$ cat config.mk
export PLATFORM = ihp-sg13g2
export DESIGN_NAME = ad_frame_ctrl
export DESIGN_NICKNAME = d
export VERILOG_FILES = /design/src/rtl/fft_cfg_pkg.sv /design/src/rtl/mod_counter.sv /design/src/rtl/ad_frame_ctrl.sv
export SDC_FILE = /design/constraint.sdc
export NUM_CORES = 1
export LEC_CHECK = 0
export BUFFER_PORTS_ARGS = -buffer_cell sg13g2_buf_2
export CAP_MARGIN = 20
export CORE_MARGIN = 20
export CORE_UTILIZATION = 50
export DETAILED_ROUTE_END_ITERATION = 7
export HOLD_SLACK_MARGIN = 0.08
export PLACE_DENSITY = 0.75
export SYNTH_ARGS = -nofsm -noshare
export SYNTH_HDL_FRONTEND = slang
export SYNTH_SLANG_ARGS = --single-unit
export TNS_END_PERCENT = 30
$ cat constraint.sdc
create_clock -name clk_ad -period 1.8 [get_ports clk_ad]
set_input_delay 0.18 -clock clk_ad [delete_from_list [all_inputs] [get_ports clk_ad]]
set_output_delay 0.18 -clock clk_ad [all_outputs]
set_load 0.01 [all_outputs]
$ cat src/rtl/fft_cfg_pkg.sv
// Shared configuration for the FFT input path.
// Holds the capture sequencer state encoding and a frame-length helper.
package fft_cfg_pkg;

  typedef enum logic [1:0] {
    IDLE = 2'd0,
    CAPT = 2'd1,
    GAP  = 2'd2,
    HALT = 2'd3
  } state_t;

  // Frame length in samples for a given log2 size.
  function automatic int unsigned frame_len(input int unsigned nall);
    return 32'd1 << nall;
  endfunction

endpackage

$ cat src/rtl/mod_counter.sv
// Modulo counter with programmable wrap value.
// Ports:
//   areset  async active-low reset
//   clk     clock
//   clr     synchronous clear to 0 (wins over en)
//   en      advance by one
//   wrap    last value before the counter returns to 0
//   count   current value
//   tc      high while count equals wrap
module mod_counter #(
  parameter int W = 4
) (
  input  logic         areset,
  input  logic         clk,
  input  logic         clr,
  input  logic         en,
  input  logic [W-1:0] wrap,
  output logic [W-1:0] count,
  output logic         tc
);

  assign tc = (count == wrap);

  // NOTE: sequential state uses non-blocking assignments so every flop samples
  // pre-edge values regardless of process ordering.
  always_ff @(posedge clk or negedge areset) begin
    if (!areset)  count <= '0;
    else if (clr) count <= '0;
    else if (en)  count <= tc ? '0 : count + 1'b1;
  end

endmodule

$ cat src/rtl/ad_frame_ctrl.sv
// ADC-side capture sequencer: selects which ADC samples are written into the
// input CDC FIFO, always in whole frames of 2^NALL samples.
// Ports:
//   areset, clk_ad      async active-low reset, ADC clock
//   start, stop         one-cycle capture / stop requests
//   mode_cont           1 = continuous frames, 0 = single frame (latched on start)
//   decim               keep 1 of every decim+1 valid samples (latched on start)
//   gap                 accepted slots skipped between frames (latched on start)
//   adc_valid, adc_data ADC sample stream
//   fifo_full           FIFO full flag, write-clock domain
//   en_ad, din_ad       FIFO write strobe and data, one clock after acceptance
//   frame_start/done    pulses on first / last write of a frame
//   busy                high in CAPT or GAP
//   ovf_err             sticky overflow flag
//   frame_cnt           frames completed since the last start
module ad_frame_ctrl
  import fft_cfg_pkg::*;
#(
  parameter int width = 16,
  parameter int NALL  = 9,
  parameter int DW    = 4,
  parameter int GW    = 8,
  parameter int FCW   = 16
) (
  input  logic             areset,
  input  logic             clk_ad,
  input  logic             start,
  input  logic             stop,
  input  logic             mode_cont,
  input  logic [DW-1:0]    decim,
  input  logic [GW-1:0]    gap,
  input  logic             adc_valid,
  input  logic [width-1:0] adc_data,
  input  logic             fifo_full,
  output logic             en_ad,
  output logic [width-1:0] din_ad,
  output logic             frame_start,
  output logic             frame_done,
  output logic             busy,
  output logic             ovf_err,
  output logic [FCW-1:0]   frame_cnt
);

  localparam int unsigned     FRAME_LEN   = frame_len(NALL);
  localparam logic [NALL-1:0] LAST_SAMPLE = NALL'(FRAME_LEN - 1);

  state_t state, state_nx;

  logic [DW-1:0]   decim_q;
  logic [GW-1:0]   gap_q;
  logic            cont_q;
  logic            stop_pend;

  logic [DW-1:0]   dcnt;
  logic            d_tc;
  logic [NALL-1:0] scnt;
  logic            s_tc;
  logic [GW-1:0]   gcnt;
  logic            g_tc;

  logic            active;     // CAPT or GAP
  logic            slot;       // accepted slot after decimation
  logic            go;         // capture (re)start
  logic            wr;         // issue a FIFO write next cycle
  logic            ovf_set;
  logic            frame_end;
  logic            gap_slot;

  assign active = (state == CAPT) || (state == GAP);
  assign busy   = active;
  assign slot   = adc_valid && (dcnt == '0);

  // Decimation phase runs through CAPT and GAP so gap slots use the same
  // sample grid as the frame writes.
  mod_counter #(.W(DW)) u_decim_cnt (
    .areset (areset),
    .clk    (clk_ad),
    .clr    (go),
    .en     (adc_valid && active),
    .wrap   (decim_q),
    .count  (dcnt),
    .tc     (d_tc)
  );

  mod_counter #(.W(NALL)) u_sample_cnt (
    .areset (areset),
    .clk    (clk_ad),
    .clr    (go),
    .en     (wr),
    .wrap   (LAST_SAMPLE),
    .count  (scnt),
    .tc     (s_tc)
  );

  // Held at 0 outside GAP so every gap starts from a fresh count.
  mod_counter #(.W(GW)) u_gap_cnt (
    .areset (areset),
    .clk    (clk_ad),
    .clr    (state != GAP),
    .en     (gap_slot),
    .wrap   (gap_q - 1'b1),
    .count  (gcnt),
    .tc     (g_tc)
  );

  // Counter outputs this block has no use for.
  logic unused_cnt;
  assign unused_cnt = ^{d_tc, gcnt};

  always_ff @(posedge clk_ad or negedge areset) begin
    if (!areset) state <= IDLE;
    else         state <= state_nx;
  end

  // NOTE: every signal written here gets a default first, so no path through
  // the case leaves one unassigned and no latch is inferred.
  always_comb begin
    state_nx  = state;
    go        = 1'b0;
    wr        = 1'b0;
    ovf_set   = 1'b0;
    frame_end = 1'b0;
    gap_slot  = 1'b0;
    case (state)
      IDLE: begin
        if (start && !stop) begin
          go       = 1'b1;
          state_nx = CAPT;
        end
      end
      CAPT: begin
        if (slot) begin
          // Full is judged in the accepting cycle; the registered write that
          // would follow is dropped and the whole capture halts.
          if (fifo_full) begin
            ovf_set  = 1'b1;
            state_nx = HALT;
          end else begin
            wr = 1'b1;
            if (s_tc) begin
              frame_end = 1'b1;
              if (!cont_q || stop_pend || stop) state_nx = IDLE;
              else if (gap_q != '0)             state_nx = GAP;
              else                              state_nx = CAPT;
            end
          end
        end
      end
      GAP: begin
        if (stop) begin
          state_nx = IDLE;
        end else if (slot) begin
          gap_slot = 1'b1;
          if (g_tc) state_nx = CAPT;
        end
      end
      HALT: begin
        if (stop) begin
          state_nx = IDLE;
        end else if (start) begin
          go       = 1'b1;
          state_nx = CAPT;
        end
      end
      default: state_nx = IDLE;
    endcase
  end

  always_ff @(posedge clk_ad or negedge areset) begin
    if (!areset) begin
      decim_q     <= '0;
      gap_q       <= '0;
      cont_q      <= 1'b0;
      stop_pend   <= 1'b0;
      en_ad       <= 1'b0;
      din_ad      <= '0;
      frame_start <= 1'b0;
      frame_done  <= 1'b0;
      ovf_err     <= 1'b0;
      frame_cnt   <= '0;
    end else begin
      if (go) begin
        decim_q <= decim;
        gap_q   <= gap;
        cont_q  <= mode_cont;
      end

      if (go || state_nx == IDLE)  stop_pend <= 1'b0;
      else if (state == CAPT && stop) stop_pend <= 1'b1;

      en_ad       <= wr;
      frame_start <= wr && (scnt == '0);
      frame_done  <= frame_end;
      if (wr) din_ad <= adc_data;

      if (go)           ovf_err <= 1'b0;
      else if (ovf_set) ovf_err <= 1'b1;

      if (go)             frame_cnt <= '0;
      else if (frame_end) frame_cnt <= frame_cnt + 1'b1;
    end
  end

endmodule

==> results of run 1 <==
worst max-delay path: cells and delay by family, from the launching register on:
| family | cells | cell delay (ns) |
|---|---|---|
| AND/OR/NAND/NOR | 5 | 0.86 |
| XOR/XNOR | 1 | 0.12 |
| buffers and inverters | 1 | 0.20 |
| flip-flops | 1 | 0.22 |
flip-flops by register name (all words and copies together) (netlist names):
register            count
frame_done              1
frame_start             1
ovf_err                 1
din_ad                 16
stop_pend               1
u_sample_cnt.count      9
gap_q                   8
decim_q                 4
u_gap_cnt.count         8
u_decim_cnt.count       4
state                   2
frame_cnt              16
en_ad                   1
cont_q                  1
cell usage after synthesis (all sizes together), types with 5 or more instances:
library cell / n
a21oi: 10
a221oi: 5
and2: 8
buf: 9
dfrbpq: 73
inv: 12
mux2: 27
nand2: 21
nand2b: 7
nand3: 8
nand4: 12
nor2: 38
nor2b: 14
nor3: 9
nor4: 10
o21ai: 14
xnor2: 18
xor2: 16
where the power goes:
part / switching, mW / internal [mW]
logic: 0.504 / 0.584
registers: 0.224 / 2.76
clock network: 0.434 / 0.681
total: 1.16 / 4.03
path summary, 6_finish.rpt:
check / startpoint / endpoint
setup / recovery: u_sample_cnt.count[4] / frame_cnt[9]
hold / removal: start / state[0]
setup reg to reg: u_sample_cnt.count[4] / frame_cnt[9]
hold reg to reg: ovf_err / ovf_err
max in group asynchronous: areset / frame_cnt[0]
min in group asynchronous: areset / gap_q[2]
final cells by class:
class / count / area, um^2 / share of cell area
Timing Repair Buffer: 127 / 1352 / 0.1656
Clock buffer: 17 / 391.9 / 0.04802
Multi-Input combinational cell: 244 / 2738 / 0.3355
Clock inverter: 7 / 38.10 / 0.004669
Inverter: 12 / 65.32 / 0.008004
Sequential cell: 73 / 3576 / 0.4382
per-stage QoR:
step,power (mW),cell area [um^2],setup WS (ns)
after global placement,4.014,7192,0.3388
after floorplan,3.642,6447,0.4226
after CTS,5.210,8129,0.2713
after detailed placement,4.046,7192,0.2861
after global routing,5.413,8161,0.1273
final,5.189,8161,0.2711
metal layers:
layer,share of wire,vias up,global-route usage
Metal5,0,-,0
Metal4,0.024,0,0
Metal3,0.40,69,0.09852
Metal2,0.58,1299,0.2031
Metal1,-,1520,-
kinds of logic (layout without fill, tap and decap cells):
kind of cell           after synthesis  in the layout  synth area share
AND/OR/NAND/NOR                    147            147            0.2145
flip-flops                          73             73            0.5548
AO/OA/AOI/OAI                       36             36           0.05768
XOR/XNOR                            34             34           0.07656
multiplexers                        27             27           0.07599
buffers and inverters               21            163           0.02055
==> results.tsv, run 1 <==
stage	metric	value	unit
routing	wl_metal2	7017	um
critical_path	r2r_cells	7	
clocking	clock_latency	0.33	ns
floorplan	initial_utilization	0.5191	
sta	drv_fanout	1	
logic_synthesis	ys.flop_type	dfrbpq_1	
cells_and_area	final_core_util	0.6572	
sta	finalCritPeriodShare	0.8494	
clocking	hold_buffers	31	
critical_path	worstSetupStartpointType	flip-flop	
logic_synthesis	netlist_area	6447	um^2
critical_path	arrival	1.75	ns
sta	worst_pin_slew	0.3418	ns
critical_path	path_common_cell	nand4_1	
cells_and_area	area_delta_synth_final	26.60	%
routing	post_drt_wl_per_cell	25.37	um
floorplan	coreArea	12420	um^2
floorplan	tap_cells	0	
routing	drtAntennaViolNets	0	
logic_synthesis	syn_area_per_cell	19.07	um^2
run_status	violations	max-fanout violations	
clocking	cts_made_buffers	17	
floorplan	die_width	153.5	um
cells_and_area	finalNetCount	510	
cells_and_area	final_cell_mix	dfrbpq_1, buf_2, nor2_1	
placed_design	numPortBuffers	71	
routing	route.metal4.wl	292	um
global_routing	overflow	0	
critical_path	required	2.02	ns
global_routing	grt_use_total	0.07213	
placed_design	hpwl	8868	um
clocking	cts_num_sinks	73	
sta	finalSetupViolCount	0	
floorplan	fp.dieH	153.5	um
logic_synthesis	netlist_instances	338	
clocking	cts_setup_buffers	0	
clocking	ctsResizeCount	0	
sta	max_clock_freq	654.1	MHz
logic_synthesis	synth_top_area_share	0.5548	
clocking	clk_pin_slew	0.03	ns
logic_synthesis	synth_seq_cells	73	
logic_synthesis	synth_area_leaders	dfrbpq_1, mux2_1, nor2_1	
min_path	whs_path_depth	5	
critical_path	reg2reg_setup_slack	0.27	ns
min_path	min_path_type	primary input to flip-flop	
sta	finalHoldViolCount	0	
cells_and_area	fill_cells	598	
clocking	cts_root_buf	buf_4	
critical_path	crit_chain	nand4_1, or3_1, nor4_2, buf_1, nand4_1, xor2_1, nor2_1	
placed_design	place_inst	423	
floorplan	ios	72	
routing	routed_wl	12180	um
logic_synthesis	synth_top_area_cell	dfrbpq_1	
critical_path	cpPeakStageDelay	0.25	ns
clocking	cts_tree	done	
sta	tns	0	ns
pwr	power.density	635.8	nW/um^2
cells_and_area	instances_no_fill	480	
run_status	outcome	complete, but fails checks	
sta	finalClockSkew	0.002709	ns
routing	drt-pass1-iter-count	4	
cells_and_area	layout-drive-gt1-share	0.1979	
logic_synthesis	syn-num-nets	373	
sta	grt_setup_unrepaired	no	
global_routing	antenna_found_initial	0	
global_routing	grt_max_degree	17	
logic_synthesis	synth_cell_types	30	
logic_synthesis	ys_seq_area_frac	0.5548	
global_routing	grt_pass1_wl	19130	um
placed_design	globalplace.congestion	0.5231	
critical_path	critPathCaptureType	flip-flop	
floorplan	rows	29	
critical_path	path_class	flip-flop to flip-flop	
routing	route.metal3.wl	4866	um
cells_and_area	n_antenna_cell	0	
global_routing	first_global_vias	2922	
routing	vias_per_cell	6.017	
critical_path	crit_path_top_delay_cell	or3_1	
routing	drt_iter0_drc	149	
routing	drc_errors	0	
logic_synthesis	yosysWarnings	1	
sta	holdWs	0.2220	ns
sta	maxSlewHeadroom	0.8637	
run	drv_cap	0	
critical_path	crit_path_max_fanout	7	
cells_and_area	mostFrequentLayoutCell	dfrbpq_1	
sta	period_needed	1.529	ns
sta	slew_viol_final	0	
clocking	htreeDepth	4	
routing	vias	2888	
clocking	clk_path_buf_depth	2	
pwr	power_leakage	321.8	nW
floorplan	die-area	23580	um^2
pwr	vdd_drop_max	5538	uV
No activity file was read; power rests on OpenSTA's default activity.
==> run 2, diff against run 1 <==
--- a/config.mk
+++ b/config.mk
@@ -5,13 +5,14 @@
 export SDC_FILE = /design/constraint.sdc
 export NUM_CORES = 1
 export LEC_CHECK = 0
+export ABC_AREA = 1
 export BUFFER_PORTS_ARGS = -buffer_cell sg13g2_buf_2
 export CAP_MARGIN = 20
 export CORE_MARGIN = 20
 export CORE_UTILIZATION = 50
 export DETAILED_ROUTE_END_ITERATION = 7
 export HOLD_SLACK_MARGIN = 0.08
-export PLACE_DENSITY = 0.75
+export PLACE_DENSITY = 0.79
 export SYNTH_ARGS = -nofsm -noshare
 export SYNTH_HDL_FRONTEND = slang
 export SYNTH_SLANG_ARGS = --single-unit
==> constraint.sdc (replaced) <==
create_clock -name clk_ad -period 1.3 [get_ports clk_ad]
set_input_delay 0.13 -clock clk_ad [delete_from_list [all_inputs] [get_ports clk_ad]]
set_output_delay 0.13 -clock clk_ad [all_outputs]
set_load 0.01 [all_outputs]
==> results.tsv, run 2 <==
stage	metric	value	unit
run_status	outcome	complete, but fails checks	
run_status	violations	max-fanout violations, negative setup slack	
floorplan	fp.dieH	152.8	um
clocking	cts_num_sinks	73	
logic_synthesis	netlist_instances	382	
critical_path	critPathCaptureType	flip-flop	
global_routing	grt_pass1_wl	20920	um
min_path	min_path_type	primary input to flip-flop	
cells_and_area	top_regs	din_ad: 16 flops, frame_cnt: 16 flops, u_sample_cnt.count: 9 flops	
critical_path	arrival	1.63	ns
logic_synthesis	yosysWarnings	1	
critical_path	required	1.51	ns
logic_synthesis	synth_seq_cells	73	
routing	drtAntennaViolNets	0	
sta	finalClockSkew	0.007613	ns
cells_and_area	n_antenna_cell	0	
logic_synthesis	syn_area_per_cell	16.66	um^2
global_routing	grt_use_total	0.07775	
sta	finalCritPeriodShare	1.092	
logic_synthesis	syn-num-nets	417	
global_routing	overflow	0	
placed_design	globalplace.congestion	0.5309	
routing	route.metal4.wl	319	um
global_routing	first_global_vias	3384	
critical_path	path_class	flip-flop to flip-flop	
logic_synthesis	ys_seq_area_frac	0.5619	
cells_and_area	instances_no_fill	608	
pwr	pwr-share-seq	0.553	
floorplan	coreArea	12310	um^2
clocking	clock_latency	0.33	ns
pwr	power_leakage	277.4	nW
sta	finalHoldViolCount	0	
logic_synthesis	netlist_area	6365	um^2
sta	grt_setup_unrepaired	yes	
pwr	total_power	7.139	mW
run	drv_cap	0	
sta	maxSlewHeadroom	0.9064	
sta	worst_slack	-0.1193	ns
placed_design	hpwl	9324	um
sta	max_clock_freq	704.6	MHz
cells_and_area	fill_cells	539	
clocking	htreeDepth	4	
routing	vias	3249	
pwr	combPwrFrac	0.216	
cells_and_area	multi_input_area	2698	um^2
logic_synthesis	synthTopCellsByCount	dfrbpq_1, nor2_1, nand2_1	
floorplan	die_width	152.8	um
routing	drc_errors	0	
clocking	clk_path_buf_depth	2	
routing	routed_wl	13350	um
sta	holdWs	0.1084	ns
sta	worst_pin_slew	0.2346	ns
routing	post_drt_wl_per_cell	21.95	um
cells_and_area	area_delta_synth_final	41.11	%
routing	vias_per_cell	5.344	
floorplan	rows	29	
pwr	p_sw	1.563	mW
routing	drt_iter0_drc	165	
cells_and_area	finalNetCount	630	
logic_synthesis	synth_top_area_share	0.5619	
floorplan	tap_cells	0	
logic_synthesis	ys.flop_type	dfrbpq_1	
pwr	pwr-share-clk	0.231	
pwr	p_int	5.575	mW
clocking	cts_tree	done	
clocking	clk_pin_slew	0.03	ns
critical_path	crit_path_max_fanout	4	
sta	finalSetupViolCount	17	
pwr	power.density	794.8	nW/um^2
global_routing	antenna_found_initial	0	
clocking	cts_made_buffers	17	
routing	route.metal3.wl	4970	um
cells_and_area	mostFrequentLayoutCell	buf_2	
logic_synthesis	synth_top_area_cell	dfrbpq_1	
sta	drv_fanout	1	
placed_design	pre_cts_ws	-0.1314	ns
floorplan	initial_utilization	0.5169	
logic_synthesis	synth_cell_types	27	
floorplan	die-area	23360	um^2
floorplan	ios	72	
sta	slew_viol_final	0	
pwr	vdd_drop_max	21650	uV
routing	dr.max_layer_used	Metal4	
routing	wl_metal2	8056	um
global_routing	grt_max_degree	17	
critical_path	worstSetupStartpointType	flip-flop	
logic_synthesis	synth_area_leaders	dfrbpq_1, nor2_1, mux2_1	
pwr	switching_share	0.2190	
sta	period_needed	1.419	ns
placed_design	numPortBuffers	71	
routing	drt-pass1-iter-count	4	
logic_synthesis	yosysMostFrequentCell	dfrbpq_1	
cells_and_area	layout-drive-gt1-share	0.3043	
placed_design	place_inst	526	
clocking	cts_root_buf	buf_4	
cells_and_area	final_cell_mix	buf_2, buf_1, dfrbpq_1	
cells_and_area	regArea	3585	um^2
run 2: logic make-up (layout without fill, tap and decap cells):
| kind of cell | count (synthesis) | in the layout | synth area share |
|---|---|---|---|
| buffers and inverters | 51 | 277 | 0.04618 |
| AO/OA/AOI/OAI | 27 | 27 | 0.03904 |
| flip-flops | 73 | 73 | 0.5619 |
| AND/OR/NAND/NOR | 198 | 198 | 0.2651 |
| XOR/XNOR | 11 | 11 | 0.02509 |
| multiplexers | 22 | 22 | 0.06271 |
run 2: metrics by stage:
step	setup TNS, ns	utilization	area (um^2)
CTS	-1.052	0.7128	8776
global placement	-0.5882	0.6146	7568
finish	-1.150	0.7294	8981
global route	-3.275	0.7294	8981
floorplan	-0.2694	-	6372
detailed placement	-1.698	0.6146	7568
run 2: worst paths after layout:
kind	startpoint	cells past startpoint	slack (ns)	end
max	u_decim_cnt.count[1]	12	-0.12	frame_cnt[15]
min	stop	4	0.11	stop_pend
max reg2reg	u_decim_cnt.count[1]	12	-0.12	frame_cnt[15]
min reg2reg	ovf_err	2	0.29	ovf_err
max in group asynchronous	areset	4	0.47	din_ad[7]
min in group asynchronous	areset	2	0.37	frame_cnt[11]
run 2: power by group through the flow:
stage	clock network (mW)	logic, mW	registers (mW)
floorplan	0	0.753	4.00
global placement	0	1.37	3.94
detailed placement	0	1.41	3.96
CTS	1.68	1.52	3.93
global route	1.77	1.71	3.98
finish	1.65	1.54	3.95
run 2: final cells by class:
cell class	count	share of cell area
clock inverters	7	0.004242
clock buffers	25	0.05010
flip-flops and latches	73	0.3992
repair buffers	201	0.2178
multi-input cells	258	0.3004
inverters	44	0.02828
run 2: per-layer routing:
| metal | up-vias | track usage |
|---|---|---|
| Metal1 | 1740 | - |
| Metal2 | 1456 | 0.2214 |
| Metal3 | 53 | 0.1042 |
| Metal4 | 0 | 0 |
| Metal5 | - | 0 |
run 2: worst max-delay path: stages (launching register included):
cell	delay, ns
dfrbpq_2	0.19
nor2_2	0.06
nand4_1	0.10
buf_4	0.11
nor2b_2	0.05
and2_2	0.11
nand2_2	0.06
nor2b_2	0.07
nand4_1	0.13
nor3_2	0.16
and3_1	0.19
nor2_2	0.05
nor2_2	0.05
run 2: repair_timing:
item	in CTS	in global routing
pin swaps	17	25
cloned	0	0
setup endpoints to repair	35	47
endpoints found under the hold margin	34	0
hold buffers	32	0
resized for setup	25	46
setup buffers	12	10
==> run 3, diff against run 2 <==
--- a/config.mk
+++ b/config.mk
@@ -13,6 +13,7 @@
 export DETAILED_ROUTE_END_ITERATION = 7
 export HOLD_SLACK_MARGIN = 0.08
 export PLACE_DENSITY = 0.79
+export SETUP_SLACK_MARGIN = 0.2
 export SYNTH_ARGS = -nofsm -noshare
 export SYNTH_HDL_FRONTEND = slang
 export SYNTH_SLANG_ARGS = --single-unit
==> constraint.sdc (replaced) <==
create_clock -name clk_ad -period 1.3 [get_ports clk_ad]
set_input_delay 0.13 -clock clk_ad [delete_from_list [all_inputs] [get_ports clk_ad]]
set_output_delay 0.13 -clock clk_ad [all_outputs]
set_load 0.02 [all_outputs]
==> results.tsv, run 3 (synthesized netlist as in run 2, its figures left out) <==
stage	metric	value	unit
routing	vias	3590	
critical_path	rr_startpoint	gap_q[0]	
critical_path	cpLargestDelayFamily	simple AND/OR/NAND/NOR gates	
critical_path	r2r-end	stop_pend	
routing	wl_metal2	9081	um
run_status	outcome	complete, but fails checks	
cells_and_area	n_antenna_cell	0	
sta	tns	-3.147	ns
pwr	vdd_drop_max	11590	uV
clocking	clk_path_buf_depth	2	
placed_design	numPortBuffers	71	
sta	period_needed	1.560	ns
routing	drc_errors	0	
routing	drt-pass1-iter-count	4	
critical_path	crit_path_max_fanout	3	
critical_path	worstSetupStartpointType	flip-flop	
cells_and_area	fill_cells	477	
placed_design	place_inst	528	
sta	maxSlewHeadroom	0.9038	
floorplan	die-area	23360	um^2
cells_and_area	top_regs	din_ad: 16 flops, frame_cnt: 16 flops, u_sample_cnt.count: 9 flops	
sta	worst_pin_slew	0.2413	ns
floorplan	ios	72	
placed_design	pre_cts_ws	-0.09983	ns
sta	drv_fanout	1	
sta	slew_viol_final	0	
global_routing	first_global_vias	3341	
sta	grt_setup_unrepaired	yes	
placed_design	placed_area	7606	um^2
critical_path	r2r_cells	17	
critical_path	reg2reg_setup_slack	-0.26	ns
routing	drtAntennaViolNets	0	
routing	route.metal3.wl	5519	um
min_path	whs_path_depth	4	
sta	finalCritPeriodShare	1.200	
global_routing	grt_max_degree	17	
floorplan	initial_utilization	0.5169	
pwr	power_leakage	275.8	nW
floorplan	fp.dieH	152.8	um
sta	max_clock_freq	641.2	MHz
sta	finalSetupViolCount	22	
critical_path	arrival	1.78	ns
clocking	cts_tree	done	
sta	finalHoldViolCount	0	
global_routing	antenna_found_initial	0	
cells_and_area	instances_no_fill	614	
routing	post_drt_wl_per_cell	25.34	um
critical_path	crit_chain	nor2_2, nand3_1, buf_1, nand2_1, nand2_1, nand2_1, nand2_1, nor2_1, nand2_1, nor2_2, nand3_1, nand2_2, nand2_2, nand2_2, nand2_2, nor2b_1, nor2b_1	
sta	finalClockSkew	0.004728	ns
floorplan	die_width	152.8	um
floorplan	rows	29	
clocking	cts_root_buf	buf_4	
critical_path	path_common_cell	nand2_1	
pwr	power.density	792.8	nW/um^2
clocking	cts_made_buffers	17	
cells_and_area	final_cell_mix	buf_2, buf_1, dfrbpq_1	
min_path	min_from	fifo_full	
global_routing	overflow	0	
clocking	cts_num_sinks	73	
placed_design	hpwl	9371	um
pwr	total_power	7.377	mW
cells_and_area	mostFrequentLayoutCell	buf_2	
routing	vias_per_cell	5.847	
min_path	hold_path_end	state[1]	
floorplan	tap_cells	0	
routing	drt_iter0_drc	373	
routing	dr.max_layer_used	Metal4	
global_routing	grt_use_total	0.08130	
cells_and_area	multi_input_area	2771	um^2
clocking	clock_latency	0.34	ns
cells_and_area	finalNetCount	637	
routing	routed_wl	15560	um
critical_path	required	1.52	ns
routing	route.metal4.wl	956	um
critical_path	cpPeakStageDelay	0.19	ns
floorplan	coreArea	12310	um^2
cells_and_area	final_area	9304	um^2
sta	worst_slack	-0.2596	ns
critical_path	critPathCaptureType	flip-flop	
sta	holdWs	0.1219	ns
clocking	htreeDepth	4	
global_routing	grt_pass1_wl	21640	um
critical_path	path_class	flip-flop to flip-flop	
cells_and_area	area_delta_synth_final	46.18	%
cells_and_area	regArea	3585	um^2
min_path	min_path_type	primary input to flip-flop	
clocking	clk_pin_slew	0.03	ns
run	drv_cap	0	
cells_and_area	final_core_util	0.7557	
critical_path	crit_path_top_delay_cell	dfrbpq_2	
placed_design	globalplace.congestion	0.5140	
cells_and_area	layout-drive-gt1-share	0.3502	
critical_path	path_buf_inv	1	
run_status	violations	max-fanout violations, negative setup slack	
## run 3: changes by cell type in the layout (fill, tap and decap cells not counted), sizes merged
cell	change
buf	+6
## run 3: worst max-delay path by stage
stage                                      from            end  slack, ns  depth (start not counted)
after CTS                 u_sample_cnt.count[0]  frame_cnt[15]      -0.09                         13
after global routing                   gap_q[0]      stop_pend      -0.44                         17
after global placement    u_sample_cnt.count[0]  frame_cnt[15]      -0.08                         13
after floorplan            u_decim_cnt.count[0]  frame_cnt[15]      -0.08                         11
final                                  gap_q[0]      stop_pend      -0.26                         17
after detailed placement  u_sample_cnt.count[0]  frame_cnt[15]       -0.1                         13
## run 3: per-layer routing
layer,up-vias,global-route usage
Metal1,1755,-
Metal2,1689,0.2331
Metal3,146,0.1077
Metal4,0,0
Metal5,-,0
## run 3: final cells by class
cell class | count | share of cell area
flip-flops and latches | 73 | 0.3853
clock inverters | 7 | 0.004095
repair buffers | 208 | 0.2365
multi-input cells | 258 | 0.2978
clock buffers | 24 | 0.04758
inverters | 44 | 0.02867
## run 3: report_power, final
part	switching, mW	internal [mW]	total [mW]
clock	0.640	1.00	1.64
combinational	0.912	0.862	1.77
sequential	0.196	3.76	3.96
## run 3: worst min-delay path, cell delays in order
cell and delay, ns:
buf_2 0.06, o21ai_1 0.08, nand2_2 0.05, buf_1 0.06
## run 3: timing repair
item,4_1_cts,5_1_grt
endpoints found under the hold margin,34,0
setup endpoints to repair,60,63
pin swaps,22,25
hold buffers,32,0
gates resized for setup,52,52
setup buffers,7,16
